**src/rtl/seg7_scan_decoder.sv**
```systemverilog
// Seven-segment scan reader: filters a multiplexed active-low segment bus and
// streams decoded digits. Define SEG7_SCAN_CHANGE_ONLY_EN to emit only on change.
module seg7_scan_decoder #(
  parameter int NUM_DIGITS    = 6,
  parameter int STABLE_CYCLES = 4,
  parameter int DIG_W         = 3
) (
  input  logic                  clk,
  input  logic                  reset,
  input  logic [7:0]            seven_seg_in,
  input  logic [NUM_DIGITS-1:0] digit_sel,
  output logic                  out_valid,
  input  logic                  out_ready,
  output logic [DIG_W-1:0]      out_digit,
  output logic [3:0]            out_number,
  output logic                  out_dp,
  output logic                  out_blank,
  output logic                  out_error,
  output logic                  overflow,
  input  logic                  clr_overflow
);

  typedef enum logic [1:0] {IDLE, TRACK, LOCKED} state_t;

  localparam logic [3:0] STABLE_CNT = 4'(STABLE_CYCLES);

  logic [7:0]            s_seg_q, prev_seg_q;
  logic [NUM_DIGITS-1:0] s_sel_q, prev_sel_q;
  state_t                state_q, state_d;
  logic [3:0]            cnt_q, cnt_d;
  logic                  lock;
  logic                  sel_onehot, same;
  logic [DIG_W-1:0]      sel_idx;
  logic [3:0]            dec_number;
  logic                  dec_blank, dec_error;

  logic                  commit_q, commit_d;
  logic [DIG_W-1:0]      c_digit_q, c_digit_d;
  logic [3:0]            c_number_q, c_number_d;
  logic                  c_dp_q, c_dp_d, c_blank_q, c_blank_d, c_error_q, c_error_d;

  logic                  out_valid_q, out_valid_d;
  logic [DIG_W-1:0]      out_digit_q, out_digit_d;
  logic [3:0]            out_number_q, out_number_d;
  logic                  out_dp_q, out_dp_d, out_blank_q, out_blank_d, out_error_q, out_error_d;
  logic                  overflow_q, overflow_d;
  logic                  emit;

`ifdef SEG7_SCAN_CHANGE_ONLY_EN
  logic [7:0]            shadow_q [NUM_DIGITS];
  logic [7:0]            shadow_d [NUM_DIGITS];
  logic [7:0]            c_entry;
`endif

  always_comb begin
    sel_onehot = $onehot(s_sel_q);
    same       = ({s_sel_q, s_seg_q} == {prev_sel_q, prev_seg_q});
    sel_idx    = '0;
    for (int i = 0; i < NUM_DIGITS; i++) begin
      if (s_sel_q[i]) sel_idx = DIG_W'(i);
    end
  end

  always_comb begin
    dec_number = 4'h0;
    dec_blank  = 1'b0;
    dec_error  = 1'b0;
    case (s_seg_q[6:0])
      7'h40: dec_number = 4'h0;
      7'h79: dec_number = 4'h1;
      7'h24: dec_number = 4'h2;
      7'h30: dec_number = 4'h3;
      7'h19: dec_number = 4'h4;
      7'h12: dec_number = 4'h5;
      7'h02: dec_number = 4'h6;
      7'h78: dec_number = 4'h7;
      7'h00: dec_number = 4'h8;
      7'h10: dec_number = 4'h9;
      7'h08: dec_number = 4'hA;
      7'h03: dec_number = 4'hB;
      7'h46: dec_number = 4'hC;
      7'h21: dec_number = 4'hD;
      7'h06: dec_number = 4'hE;
      7'h0E: dec_number = 4'hF;
      7'h7F: dec_blank  = 1'b1;
      default: dec_error = 1'b1;
    endcase
  end

  // The first one-hot sample counts as 1; lock fires when the count reaches STABLE_CYCLES.
  always_comb begin
    state_d = state_q;
    cnt_d   = cnt_q;
    lock    = 1'b0;
    case (state_q)
      IDLE: begin
        cnt_d = 4'd0;
        if (sel_onehot) begin
          state_d = TRACK;
          cnt_d   = 4'd1;
        end
      end
      TRACK: begin
        if (!sel_onehot) begin
          state_d = IDLE;
          cnt_d   = 4'd0;
        end else if (!same) begin
          cnt_d = 4'd1;
        end else begin
          cnt_d = cnt_q + 4'd1;
          if (cnt_d == STABLE_CNT) begin
            state_d = LOCKED;
            lock    = 1'b1;
          end
        end
      end
      LOCKED: begin
        if (!sel_onehot) begin
          state_d = IDLE;
          cnt_d   = 4'd0;
        end else if (!same) begin
          state_d = TRACK;
          cnt_d   = 4'd1;
        end
      end
      default: begin
        state_d = IDLE;
        cnt_d   = 4'd0;
      end
    endcase
  end

  always_comb begin
    commit_d   = lock;
    c_digit_d  = c_digit_q;
    c_number_d = c_number_q;
    c_dp_d     = c_dp_q;
    c_blank_d  = c_blank_q;
    c_error_d  = c_error_q;
    if (lock) begin
      c_digit_d  = sel_idx;
      c_number_d = dec_number;
      c_dp_d     = ~s_seg_q[7];
      c_blank_d  = dec_blank;
      c_error_d  = dec_error;
    end
  end

  // A dropped event leaves the shadow untouched so the next scan regenerates it.
  always_comb begin
`ifdef SEG7_SCAN_CHANGE_ONLY_EN
    c_entry  = {c_number_q, c_dp_q, c_blank_q, c_error_q, 1'b1};
    emit     = commit_q && (shadow_q[c_digit_q] != c_entry);
    shadow_d = shadow_q;
`else
    emit     = commit_q;
`endif
    out_valid_d  = out_valid_q;
    out_digit_d  = out_digit_q;
    out_number_d = out_number_q;
    out_dp_d     = out_dp_q;
    out_blank_d  = out_blank_q;
    out_error_d  = out_error_q;
    overflow_d   = overflow_q && !clr_overflow;
    if (out_valid_q && out_ready) out_valid_d = 1'b0;
    if (emit) begin
      if (!out_valid_q || out_ready) begin
        out_valid_d  = 1'b1;
        out_digit_d  = c_digit_q;
        out_number_d = c_number_q;
        out_dp_d     = c_dp_q;
        out_blank_d  = c_blank_q;
        out_error_d  = c_error_q;
`ifdef SEG7_SCAN_CHANGE_ONLY_EN
        shadow_d[c_digit_q] = c_entry;
`endif
      end else begin
        overflow_d = 1'b1;
      end
    end
  end

  always_ff @(posedge clk) begin
    if (reset) begin
      s_seg_q      <= '0;
      s_sel_q      <= '0;
      prev_seg_q   <= '0;
      prev_sel_q   <= '0;
      state_q      <= IDLE;
      cnt_q        <= '0;
      commit_q     <= 1'b0;
      c_digit_q    <= '0;
      c_number_q   <= '0;
      c_dp_q       <= 1'b0;
      c_blank_q    <= 1'b0;
      c_error_q    <= 1'b0;
      out_valid_q  <= 1'b0;
      out_digit_q  <= '0;
      out_number_q <= '0;
      out_dp_q     <= 1'b0;
      out_blank_q  <= 1'b0;
      out_error_q  <= 1'b0;
      overflow_q   <= 1'b0;
`ifdef SEG7_SCAN_CHANGE_ONLY_EN
      shadow_q     <= '{default: '0};
`endif
    end else begin
      s_seg_q      <= seven_seg_in;
      s_sel_q      <= digit_sel;
      prev_seg_q   <= s_seg_q;
      prev_sel_q   <= s_sel_q;
      state_q      <= state_d;
      cnt_q        <= cnt_d;
      commit_q     <= commit_d;
      c_digit_q    <= c_digit_d;
      c_number_q   <= c_number_d;
      c_dp_q       <= c_dp_d;
      c_blank_q    <= c_blank_d;
      c_error_q    <= c_error_d;
      out_valid_q  <= out_valid_d;
      out_digit_q  <= out_digit_d;
      out_number_q <= out_number_d;
      out_dp_q     <= out_dp_d;
      out_blank_q  <= out_blank_d;
      out_error_q  <= out_error_d;
      overflow_q   <= overflow_d;
`ifdef SEG7_SCAN_CHANGE_ONLY_EN
      shadow_q     <= shadow_d;
`endif
    end
  end

  assign out_valid  = out_valid_q;
  assign out_digit  = out_digit_q;
  assign out_number = out_number_q;
  assign out_dp     = out_dp_q;
  assign out_blank  = out_blank_q;
  assign out_error  = out_error_q;
  assign overflow   = overflow_q;

endmodule

```
**config.mk**
```make
export PLATFORM = ihp-sg13g2
export DESIGN_NAME = seg7_scan_decoder
export DESIGN_NICKNAME = d
export VERILOG_FILES = /design/src/rtl/seg7_scan_decoder.sv
export SDC_FILE = /design/constraint.sdc
export NUM_CORES = 1
export LEC_CHECK = 0
export ABC_AREA = 0
export BUFFER_PORTS_ARGS = -buffer_cell sg13g2_buf_2
export CORE_UTILIZATION = 35
export DETAILED_ROUTE_END_ITERATION = 16
export PLACE_DENSITY = 0.56
export RECOVER_POWER = 25
export SYNTH_ARGS = -nofsm -noshare
export SYNTH_HDL_FRONTEND = slang
export SYNTH_SLANG_ARGS = --single-unit
```
**constraint.sdc**
```tcl
create_clock -name clk -period 1.8 [get_ports clk]
set_input_delay 0.09 -clock clk [delete_from_list [all_inputs] [get_ports clk]]
set_output_delay 0.09 -clock clk [all_outputs]
set_load 0.05 [all_outputs]
```
### Word-level counts from Yosys, hierarchy flattened

Cells that the tools add are included.

* bitwise logic cells: 1
* multiplexer cells: 30
* eq/ne operators: 25
* $add $sub $neg: 6
* reductions and logical operators: 10

Operator list (number)
* 4-bit case mux with 15 select lines: 1
* 7-bit == test, second input constant: 5
* 7-bit by 5-bit == test with 1-bit output, second input constant: 3
* 7-bit by 6-bit == test with 1-bit output, second input constant: 3
* 17-bit OR reduction: 1
* 4-bit 2-to-1 mux: 4
* 14-bit == test: 1
* 7-bit by 2-bit == test with 1-bit output, second input constant: 2
* 7-bit by 4-bit == test with 1-bit output, second input constant: 2
* 1-bit 2-to-1 mux: 13
* 2-bit 2-to-1 mux: 6
* 3-bit 2-to-1 mux: 4
* 4-bit case mux with 3 select lines: 1
* 3-bit != test, second input constant: 3
* 7-bit by 3-bit == test with 1-bit output, second input constant: 1
* 7-bit zero test: 1
* 1-bit by 1-bit adder with 2-bit output: 3
* 2-bit case mux with 3 select lines: 1
* 4-bit by 1-bit adder with 4-bit output, second input constant: 1
* 4-bit by 3-bit == test with 1-bit output, second input constant: 1
* 4-bit AND reduction: 1
* 2-bit by 2-bit adder with 3-bit output: 1
* 3-bit by 2-bit adder with 3-bit output: 1
* 3-bit by 1-bit == test with 1-bit output, second input constant: 1
* other kinds (9): 11

* output and inout port bits: 12
* word-level logic and storage cells: 91
* bits in registers: 57

### Longest topological paths before layout

Gate-level depths: netlist (run 1).

* depth in word-level cells: 6
* gate-level depth with buffers: 9

### Least setup slack after synthesis (run 1)

No wires, ideal clock.

* path kind: reg2reg
* from: register s_seg_q[5]
* to: register c_number_q[1]
* stages on the path, launching flop included: 9
* required time: 1674 ps
* arrival time: 1220 ps
* clock period less this slack: 1346 ps
* setup time: 126 ps
* buffers on the path: 2
* setup slack: 454 ps
* cells stage by stage: dfrbpq_1 -> buf_16 -> xnor2_1 -> nand4_1 -> nor4_2 -> and2_2 -> buf_8 -> and3_1 -> nor3_2

* longest elaborated chain between the ends: 4
* elaborated cells between the ends (all ways): 20

Ends and longest elaborated chain
* start: declaration: line 27 `logic [7:0] s_seg_q, prev_seg_q;`
* start signal: assignment: line 208 `s_seg_q <= seven_seg_in;`
* 14-bit == test: line 57 `same = ({s_sel_q, s_seg_q} == {prev_sel_q, prev_seg_q});`
* 1-bit 2-to-1 mux: line 107 `end else if (!same) begin`
* 1-bit 2-to-1 mux: line 104 `if (!sel_onehot) begin`
* 1-bit 2-to-1 mux: line 95 `case (state_q)`
* end signal: assignment: line 216 `c_number_q <= c_number_d;`
* end: declaration: line 39 `logic [3:0] c_number_q, c_number_d;`

Parallel ways exist; a longest one is shown, timed or not.
A chain may end at the register's enable or synchronous reset.

### Final worst setup path (run 1)

* from: register cnt_q[0]
* to: register c_number_q[2]

* longest elaborated chain between the ends: 6

Ends and longest elaborated chain
* start: declaration: line 30 `logic [3:0] cnt_q, cnt_d;`
* start signal: assignment: line 213 `cnt_q <= cnt_d;`
* 4-bit by 1-bit adder with 4-bit output: line 110 `cnt_d = cnt_q + 4'd1;`
* 4-bit by 3-bit == test with 1-bit output: line 111 `if (cnt_d == STABLE_CNT) begin`
* 1-bit 2-to-1 mux: line 111
* 1-bit 2-to-1 mux: line 107
* 1-bit 2-to-1 mux: line 104
* 1-bit 2-to-1 mux: line 95

No other way between the ends.

==> results.sh, run 1 <==
export IMPL_endpoint_kind="flop"
export IMPL_boundaryPins=30
export IMPL_synth_area_um2=5260
export IMPL_synth_ff_type="dfrbpq_1"
export IMPL_die_area_um2=24800
export IMPL_die_h_um=158
export IMPL_cp_start_kind="flop"
export IMPL_syn_inst=304
export IMPL_fin_crit_ns=1.52
export IMPL_row_count=32
export IMPL_drt_iter0_drc=169
export IMPL_cp_startpoint="cnt_q[0]"
export IMPL_ys_seq_elements=57
export IMPL_routed_via_density=5.34
export IMPL_vias=2290
export IMPL_cts_sinks=57
export IMPL_power_leakage_nw=544
export IMPL_fin_skew_ns=0.00762
export IMPL_io_buffer_count=29
export IMPL_grt_pass1_vias=2369
export IMPL_whs_ns=0.0260
export IMPL_pwr_density_cell_nw_per_um2=464
export IMPL_violations="fanout limit"
export IMPL_cts_reportedPaths_clkPinSlew_ns=0.03
export IMPL_grt_ovfl_total=0
export IMPL_max_cap_violations=0
export IMPL_min_from="out_ready"
export IMPL_core_area_um2=14700
export IMPL_taps=0
export IMPL_path_class="flop to flop"
export IMPL_clock_path_buffers=2
export IMPL_layout_nets=442
export IMPL_drive_gt1_frac=0.110
export IMPL_drc_errors=0
export IMPL_dp_hpwl_mm=6.29
export IMPL_dr_pass1_iters=4
export IMPL_synth_cell_type_count=35
export IMPL_dp_slack_ns=0.293
export IMPL_grtUsageTotal=0.0510
export IMPL_yosys_warnings=1
export IMPL_grt_max_degree=17
export IMPL_fin_util=0.438
export IMPL_drv_fanout=1
export IMPL_postCtsSetupBuffers=0
export IMPL_slew_viol_final=0
export IMPL_ctsRootBufferMaster="buf_4"
export IMPL_setup_ws_ns=0.281
export IMPL_required_ns=2.01
export IMPL_hold_viol=0
export IMPL_period_share=0.844
export IMPL_routedWlPerCell_um=19.4
export IMPL_fmax_ghz=0.658
export IMPL_cts_tree="built"
export IMPL_start_util=0.357
export IMPL_die_x_um=158
export IMPL_wirelength_mm=8.33
export IMPL_rsz0062_at_grt="false"
export IMPL_cts_buffers=17
export IMPL_ant_nets=0
export IMPL_clk_latency_ns=0.33
export IMPL_gp_congestion=0.472
export IMPL_grt_pass1_wl_mm=14.2
export IMPL_tightestPinTransition_ns=0.344
export IMPL_worst_ir_drop_vdd_mv=12.0
export IMPL_fillCellCount=921
export IMPL_cts_htree_levels=4
export IMPL_syn_to_final_growth_pct=22.8
export IMPL_setup_viol=0
export IMPL_diodes=0
export IMPL_final_cell_mix="57 x dfrbpq_1, 57 x tiehi, 33 x nor2b_1"
export IMPL_worstHoldPathType="primary input to flop"
export IMPL_ys_seq_area_frac=0.531
export IMPL_postCtsResizedCells=0
export IMPL_outcome="finished with violations"
export IMPL_r2r_start="cnt_q[0]"
export IMPL_fin_tns_setup_ns=0
export IMPL_slew_headroom=0.863
export IMPL_crit_arrival_ns=1.73
export IMPL_crit_fanout=8
export IMPL_avgSynthCellArea_um2=17.3
export IMPL_antenna_found_initial=0
==> flip-flops by register name (all words and copies together), names as in the netlist <==
name,cells
out_blank,1
out_digit,3
overflow,1
out_dp,1
cnt_q,4
commit_q,1
prev_seg_q,8
s_sel_q,6
c_dp_q,1
c_number_q,4
out_valid,1
prev_sel_q,6
s_seg_q,8
c_blank_q,1
c_digit_q,3
c_error_q,1
out_number,4
state_q,2
out_error,1
==> metrics by stage <==
stage | power [mW] | instances | area [µm²]
after floorplan | 1.91 | 360 | 5660
after global placement | 1.93 | 390 | 5800
after detailed placement | 1.94 | 390 | 5800
after CTS | 3.01 | 429 | 6470
after global routing | 3.10 | 429 | 6460
final | 2.99 | 429 | 6460
==> worst paths after layout <==
kind / to / slack (ns) / cells past startpoint
worst max-delay path: c_number_q[2] / 0.28 / 7
worst min-delay path: out_valid / 0.03 / 3
worst max register to register: c_number_q[2] / 0.28 / 7
worst min register to register: c_digit_q[0] / 0.29 / 2
==> power by group <==
| part | internal, mW | total (mW) | switching [mW] |
|---|---|---|---|
| registers | 1.75 | 1.77 | 0.0217 |
| logic | 0.0809 | 0.172 | 0.0911 |
| clock network | 0.679 | 1.05 | 0.374 |
==> per-layer routing <==
metal / vias up / global-route usage / routed length [µm]
Metal1: 1258 / - / -
Metal2: 998 / 0.127 / 4410
Metal3: 34 / 0.0821 / 3800
Metal4: 0 / 0 / 122
Metal5: - / 0 / 0
==> Yosys cell counts (2+ instances only) <==
master | n | area (µm²)
nor2_1 | 18 | 131
nand2_1 | 29 | 210
xnor2_1 | 16 | 232
buf_1 | 9 | 65.3
nor3_2 | 2 | 32.7
o21ai_1 | 13 | 118
nand3b_1 | 2 | 25.4
nand4_1 | 6 | 65.3
and3_1 | 3 | 38.1
and2_1 | 6 | 54.4
buf_8 | 6 | 142
or3_1 | 2 | 25.4
nor4_1 | 6 | 65.3
a21o_1 | 3 | 38.1
a21oi_1 | 24 | 218
nor2b_1 | 33 | 299
inv_1 | 11 | 59.9
a22oi_1 | 7 | 75.9
nand2b_1 | 5 | 45.4
dfrbpq_1 | 57 | 2790
or2_1 | 3 | 27.2
nand3_1 | 13 | 118
nor3_1 | 14 | 127
a21oi_2 | 3 | 43.5
xor2_1 | 3 | 43.5
==> what timing repair did <==
action / 4_1_cts / 5_1_grt
setup endpoints to repair: 0 / 0
endpoints found under the hold margin: 17 / 0
hold buffers: 15 / 0
==> final cells by class <==
| class | instances | area [µm²] | share of cell area |
|---|---|---|---|
| sequential | 57 | 2790 | 0.433 |
| multi-input combinational | 218 | 2140 | 0.331 |
| timing repair buffer | 62 | 622 | 0.0964 |
| tie | 57 | 414 | 0.0641 |
| clock buffer | 17 | 392 | 0.0607 |
| inverter | 11 | 59.9 | 0.00927 |
| clock inverter | 7 | 38.1 | 0.00590 |
==> cell families (layout without fill, tap and decap cells) <==
kind of cell	Yosys count	in the layout	share of synthesized area
multiplexers	1	1	0.00345
buffers and inverters	28	97	0.0611
AO/OA/AOI/OAI	50	50	0.0938
other	1	57	0.00138
flip-flops	57	57	0.531
AND/OR/NAND/NOR	148	148	0.257
XOR/XNOR	19	19	0.0525
==> worst max-delay path, cell delays in order, from the launching register on <==
cell and delay (ns):
dfrbpq_1 0.23, nand2_1 0.10, nor4_1 0.22, nor2b_1 0.23, and2_2 0.17, buf_1 0.20
a21o_1 0.15, and3_1 0.11
No activity file was read; power rests on OpenSTA's default activity.
==> run 2: changes to the inputs <==
==> constraint.sdc (replaced) <==
create_clock -name clk -period 1.5 [get_ports clk]
set_input_delay 0.075 -clock clk [delete_from_list [all_inputs] [get_ports clk]]
set_output_delay 0.075 -clock clk [all_outputs]
set_load 0.05 [all_outputs]
==> run 2 against run 1 <==
The run still ends with fanout limit unresolved. Largest power group unchanged. Clock-buffer cell count unchanged. First-iteration DRC count down 21%. Via count down 0.22%. Cell count up 2.8%. Hold slack better by 0.24 ns. Flip-flop and latch count unchanged. Die area unchanged. Critical path depth up 1. Non-clock buffer count up 12.
==> results.sh, run 2 (synthesis gave the netlist of run 1 again) <==
export IMPL_outcome="finished with violations"
export IMPL_violations="fanout limit"
export IMPL_metal4_length_um=196
export IMPL_metal3WireLength_mm=3.82
export IMPL_setup_ws_ns=0.132
export IMPL_top_regs="prev_seg_q x8, s_seg_q x8"
export IMPL_fin_util=0.448
export IMPL_wl_metal2_mm=4.55
export IMPL_fillCellCount=919
export IMPL_pwr_density_cell_nw_per_um2=548
export IMPL_crit_arrival_ns=1.57
export IMPL_worstHoldPathType="primary input to flop"
export IMPL_crit_fanout=8
export IMPL_final_area_um2=6600
export IMPL_die_x_um=158
export IMPL_fin_tns_setup_ns=0
export IMPL_reg2reg_slack_ns=0.13
export IMPL_power_leakage_nw=536
export IMPL_dr_pass1_iters=4
export IMPL_placed_cell_area_um2=5870
export IMPL_final_common_cell="tiehi"
export IMPL_slew_headroom=0.788
export IMPL_required_ns=1.70
export IMPL_die_area_um2=24800
export IMPL_grt_ovfl_total=0
export IMPL_cts_sinks=57
export IMPL_cts_tree="built"
export IMPL_drc_errors=0
export IMPL_antenna_found_initial=0
export IMPL_tightestPinTransition_ns=0.533
export IMPL_worst_ir_drop_vdd_mv=7.50
export IMPL_cts_reportedPaths_clkPinSlew_ns=0.03
export IMPL_grt_max_degree=17
export IMPL_whs_ns=0.270
export IMPL_cts_buffers=17
export IMPL_hold_viol=0
export IMPL_cts_htree_levels=4
export IMPL_drive_gt1_frac=0.122
export IMPL_rsz0062_at_grt="false"
export IMPL_taps=0
export IMPL_grt_pass1_wl_mm=14.2
export IMPL_start_util=0.357
export IMPL_fin_skew_ns=0.00499
export IMPL_vias=2285
export IMPL_period_share=0.912
export IMPL_fmax_ghz=0.731
export IMPL_ctsRootBufferMaster="buf_4"
export IMPL_die_h_um=158
export IMPL_path_class="flop to flop"
export IMPL_io_buffer_count=29
export IMPL_max_cap_violations=0
export IMPL_cp_start_kind="flop"
export IMPL_drv_fanout=1
export IMPL_r2r_cells=8
export IMPL_cp_startpoint="s_sel_q[2]"
export IMPL_slew_viol_final=0
export IMPL_layout_nets=454
export IMPL_dp_hpwl_mm=6.38
export IMPL_core_area_um2=14700
export IMPL_r2r_start="s_sel_q[2]"
export IMPL_grtUsageTotal=0.0520
export IMPL_ant_nets=0
export IMPL_routedWlPerCell_um=19.5
export IMPL_gp_congestion=0.472
export IMPL_min_from="digit_sel[5]"
export IMPL_setup_viol=0
export IMPL_diodes=0
export IMPL_fin_crit_ns=1.37
export IMPL_min_path_cells=3
export IMPL_routed_via_density=5.18
export IMPL_final_cell_mix="57 x tiehi, 56 x dfrbpq_1, 33 x nor2b_1"
export IMPL_dp_slack_ns=0.0485
export IMPL_syn_to_final_growth_pct=25.6
export IMPL_row_count=32
export IMPL_drt_iter0_drc=133
export IMPL_endpoint_kind="flop"
export IMPL_boundaryPins=30
export IMPL_wirelength_mm=8.59
export IMPL_clk_latency_ns=0.33
export IMPL_clock_path_buffers=2
export IMPL_grt_pass1_vias=2394
[run 2: path summary, 6_finish.rpt]
path	end
max	c_digit_q[1]
min reg2reg	c_digit_q[0]
max reg2reg	c_digit_q[1]
min	s_sel_q[5]
[run 2: area by class of cell]
class	instances	area [µm²]	share of cell area
clock buffer	17	392	0.0594
clock inverter	7	38.1	0.00577
inverter	11	59.9	0.00907
multi-input combinational	218	2150	0.325
sequential	57	2790	0.423
tie	57	414	0.0627
timing repair buffer	74	757	0.115
[run 2: timing repair]
action / 4_1_cts / 5_1_grt
hold endpoints to repair: 18 / 0
setup buffers: 0 / 3
resized for setup: 0 / 3
hold buffers: 17 / 0
endpoints found under the setup margin: 0 / 10
[run 2: power breakdown]
part | switching, mW | total [mW] | internal (mW)
Combinational | 0.118 | 0.224 | 0.107
Clock | 0.460 | 1.28 | 0.815
Sequential | 0.0218 | 2.12 | 2.10
Total | 0.599 | 3.62 | 3.02
[run 2: routing by layer]
layer,GRT usage,vias to the layer above,share of wire
Metal3,0.0842,31,0.44
Metal5,0,-,0.0021
Metal2,0.128,969,0.53
Metal1,-,1283,-
Metal4,0,2,0.023
[run 2: through the flow]
stage / cells / power, mW
after detailed placement: 397 / 2.33
after global placement: 397 / 2.33
after floorplan: 360 / 2.29
after CTS: 438 / 3.65
final: 441 / 3.62
after global routing: 441 / 3.77
[run 2: critical path, stage by stage, from the launching register on]
cell and delay (ns):
dfrbpq_1 0.25, xnor2_1 0.12, nand4_1 0.12, buf_2 0.11
nor4_2 0.15, and2_2 0.20, buf_8 0.11, nand3_1 0.08
a21oi_1 0.09
==> run 3: changes to the inputs <==
--- a/config.mk
+++ b/config.mk
@@ -7,9 +7,10 @@
 export LEC_CHECK = 0
 export ABC_AREA = 0
 export BUFFER_PORTS_ARGS = -buffer_cell sg13g2_buf_2
+export CORE_ASPECT_RATIO = 0.5
 export CORE_UTILIZATION = 35
 export DETAILED_ROUTE_END_ITERATION = 16
-export PLACE_DENSITY = 0.56
+export PLACE_DENSITY = 0.58
 export RECOVER_POWER = 25
 export SYNTH_ARGS = -nofsm -noshare
 export SYNTH_HDL_FRONTEND = slang
==> constraint.sdc (replaced) <==
create_clock -name clk -period 1.12 [get_ports clk]
set_input_delay 0.056 -clock clk [delete_from_list [all_inputs] [get_ports clk]]
set_output_delay 0.056 -clock clk [all_outputs]
set_load 0.05 [all_outputs]
==> run 3 against run 2 <==
Sequential share of layout area decreased by 5.6 points. Largest cell class unchanged. Critical endpoint is now state_q[0]. Via count is 10% higher. First-iteration DRC count down 14%. Hold slack worse by 0.24 ns. The run ends with fanout limit, setup timing unresolved. Fmax up 9.2%. Flip-flop and latch count did not move. Sequential power rose by 33%. Register-to-register slack lost 0.27 ns. Global-route usage rose by 0.48 points. Core utilization increased by 8.3 points.
==> results.sh, run 3 (synthesis gave the netlist of run 1 again) <==
export IMPL_outcome="finished with violations"
export IMPL_violations="fanout limit, setup timing"
export IMPL_cts_sinks=57
export IMPL_dp_hpwl_mm=7.31
export IMPL_grt_pass1_vias=2739
export IMPL_wirelength_mm=9.63
export IMPL_grt_pass1_wl_mm=16.0
export IMPL_io_buffer_count=29
export IMPL_diodes=0
export IMPL_fin_crit_ns=1.25
export IMPL_ant_nets=0
export IMPL_setup_ws_ns=-0.133
export IMPL_taps=0
export IMPL_ctsRootBufferMaster="buf_8"
export IMPL_power_leakage_nw=478
export IMPL_drt_iter0_drc=115
export IMPL_drc_errors=0
export IMPL_cts_reportedPaths_clkPinSlew_ns=0.03
export IMPL_fin_util=0.531
export IMPL_final_common_cell="buf_1"
export IMPL_hold_viol=0
export IMPL_dp_slack_ns=-0.287
export IMPL_dp_cells=444
export IMPL_clock_path_buffers=2
export IMPL_cts_tree="built"
export IMPL_dr_pass1_iters=4
export IMPL_start_util=0.366
export IMPL_required_ns=1.30
export IMPL_worst_ir_drop_vdd_mv=15.2
export IMPL_crit_arrival_ns=1.43
export IMPL_boundaryPins=30
export IMPL_gp_congestion=0.477
export IMPL_rsz0062_at_grt="true"
export IMPL_period_share=1.12
export IMPL_worstHoldPathType="primary input to flop"
export IMPL_die_area_um2=25300
export IMPL_drv_fanout=1
export IMPL_endpoint_kind="flop"
export IMPL_top_regs="prev_seg_q x8, s_seg_q x8"
export IMPL_routed_via_density=5.08
export IMPL_vias=2524
export IMPL_path_class="flop to flop"
export IMPL_grt_max_degree=17
export IMPL_die_x_um=208
export IMPL_cts_buffers=17
export IMPL_cts_htree_levels=4
export IMPL_syn_to_final_growth_pct=45.1
export IMPL_clk_latency_ns=0.29
export IMPL_crit_fanout=4
export IMPL_antenna_found_initial=0
export IMPL_routedWlPerCell_um=19.4
export IMPL_die_h_um=122
export IMPL_cp_start_kind="flop"
export IMPL_slew_headroom=0.927
export IMPL_grt_ovfl_total=0
export IMPL_core_area_um2=14400
export IMPL_drive_gt1_frac=0.197
export IMPL_grtUsageTotal=0.0568
export IMPL_max_cap_violations=0
export IMPL_row_count=22
export IMPL_pwr_density_cell_nw_per_um2=811
export IMPL_layout_nets=510
export IMPL_setup_viol=17
export IMPL_final_cells=497
export IMPL_totalPowerFinal_mw=6.19
export IMPL_fin_skew_ns=0.00313
export IMPL_tightestPinTransition_ns=0.182
export IMPL_final_cell_mix="68 x buf_1, 57 x tiehi, 51 x dfrbpq_1"
export IMPL_slew_viol_final=0
export IMPL_fmax_ghz=0.798
-- run 3: per-layer routing --
metal | GRT usage | vias to the layer above | routed length [µm]
Metal2 | 0.140 | 1094 | 5090
Metal5 | 0 | - | 0
Metal3 | 0.0932 | 30 | 4410
Metal1 | - | 1400 | -
Metal4 | 0 | 0 | 131
-- run 3: worst max-delay path, stage by stage (launching register included) --
cell	delay (ns)
dfrbpq_2	0.19
xnor2_1	0.09
nand4_1	0.18
nor4_2	0.19
buf_2	0.13
buf_8	0.07
buf_1	0.06
a21o_1	0.10
o21ai_1	0.05
and2_1	0.07
-- run 3: final timing paths --
path | depth (start not counted) | slack [ns] | startpoint | end
worst max-delay path | 9 | -0.13 | s_sel_q[5] | state_q[0]
worst min-delay path | 3 | 0.03 | out_ready | out_valid
worst max register to register | 9 | -0.13 | s_sel_q[5] | state_q[0]
worst min register to register | 2 | 0.28 | c_number_q[3] | c_number_q[3]
-- run 3: report_power, final --
| part | internal [mW] | total, mW | switching (mW) |
|---|---|---|---|
| Combinational | 0.212 | 0.411 | 0.199 |
| Clock | 2.15 | 2.95 | 0.797 |
| Sequential | 2.81 | 2.83 | 0.0178 |
-- run 3: cell type report --
cell class                      instances  area, µm²
Clock buffer                           17        749
Clock inverter                          7       38.1
Fill cell                             787       6740
Inverter                               11       59.9
Multi-Input combinational cell        218       2260
Sequential cell                        57       2800
Tie cell                               57        414
Timing Repair Buffer                  130       1310
-- run 3: repair_timing --
action,in CTS,in global routing
gates resized for setup,19,18
hold buffers,15,0
pin swaps,23,21
hold endpoints to repair,16,0
endpoints found under the setup margin,17,17
setup buffers,8,6
-- run 3: metrics by stage --
stage / area, µm² / TNS, ns / hold WS, ns
3_3_place_gp: 6240 / -2.82 / 0.210
4_1_cts: 7470 / -1.82 / 0.0108
5_1_grt: 7630 / -3.23 / 0.0131
3_5_place_dp: 6240 / -3.07 / 0.212
2_1_floorplan: 5670 / -1.62 / 0.146
6_report: 7630 / -1.71 / 0.0292
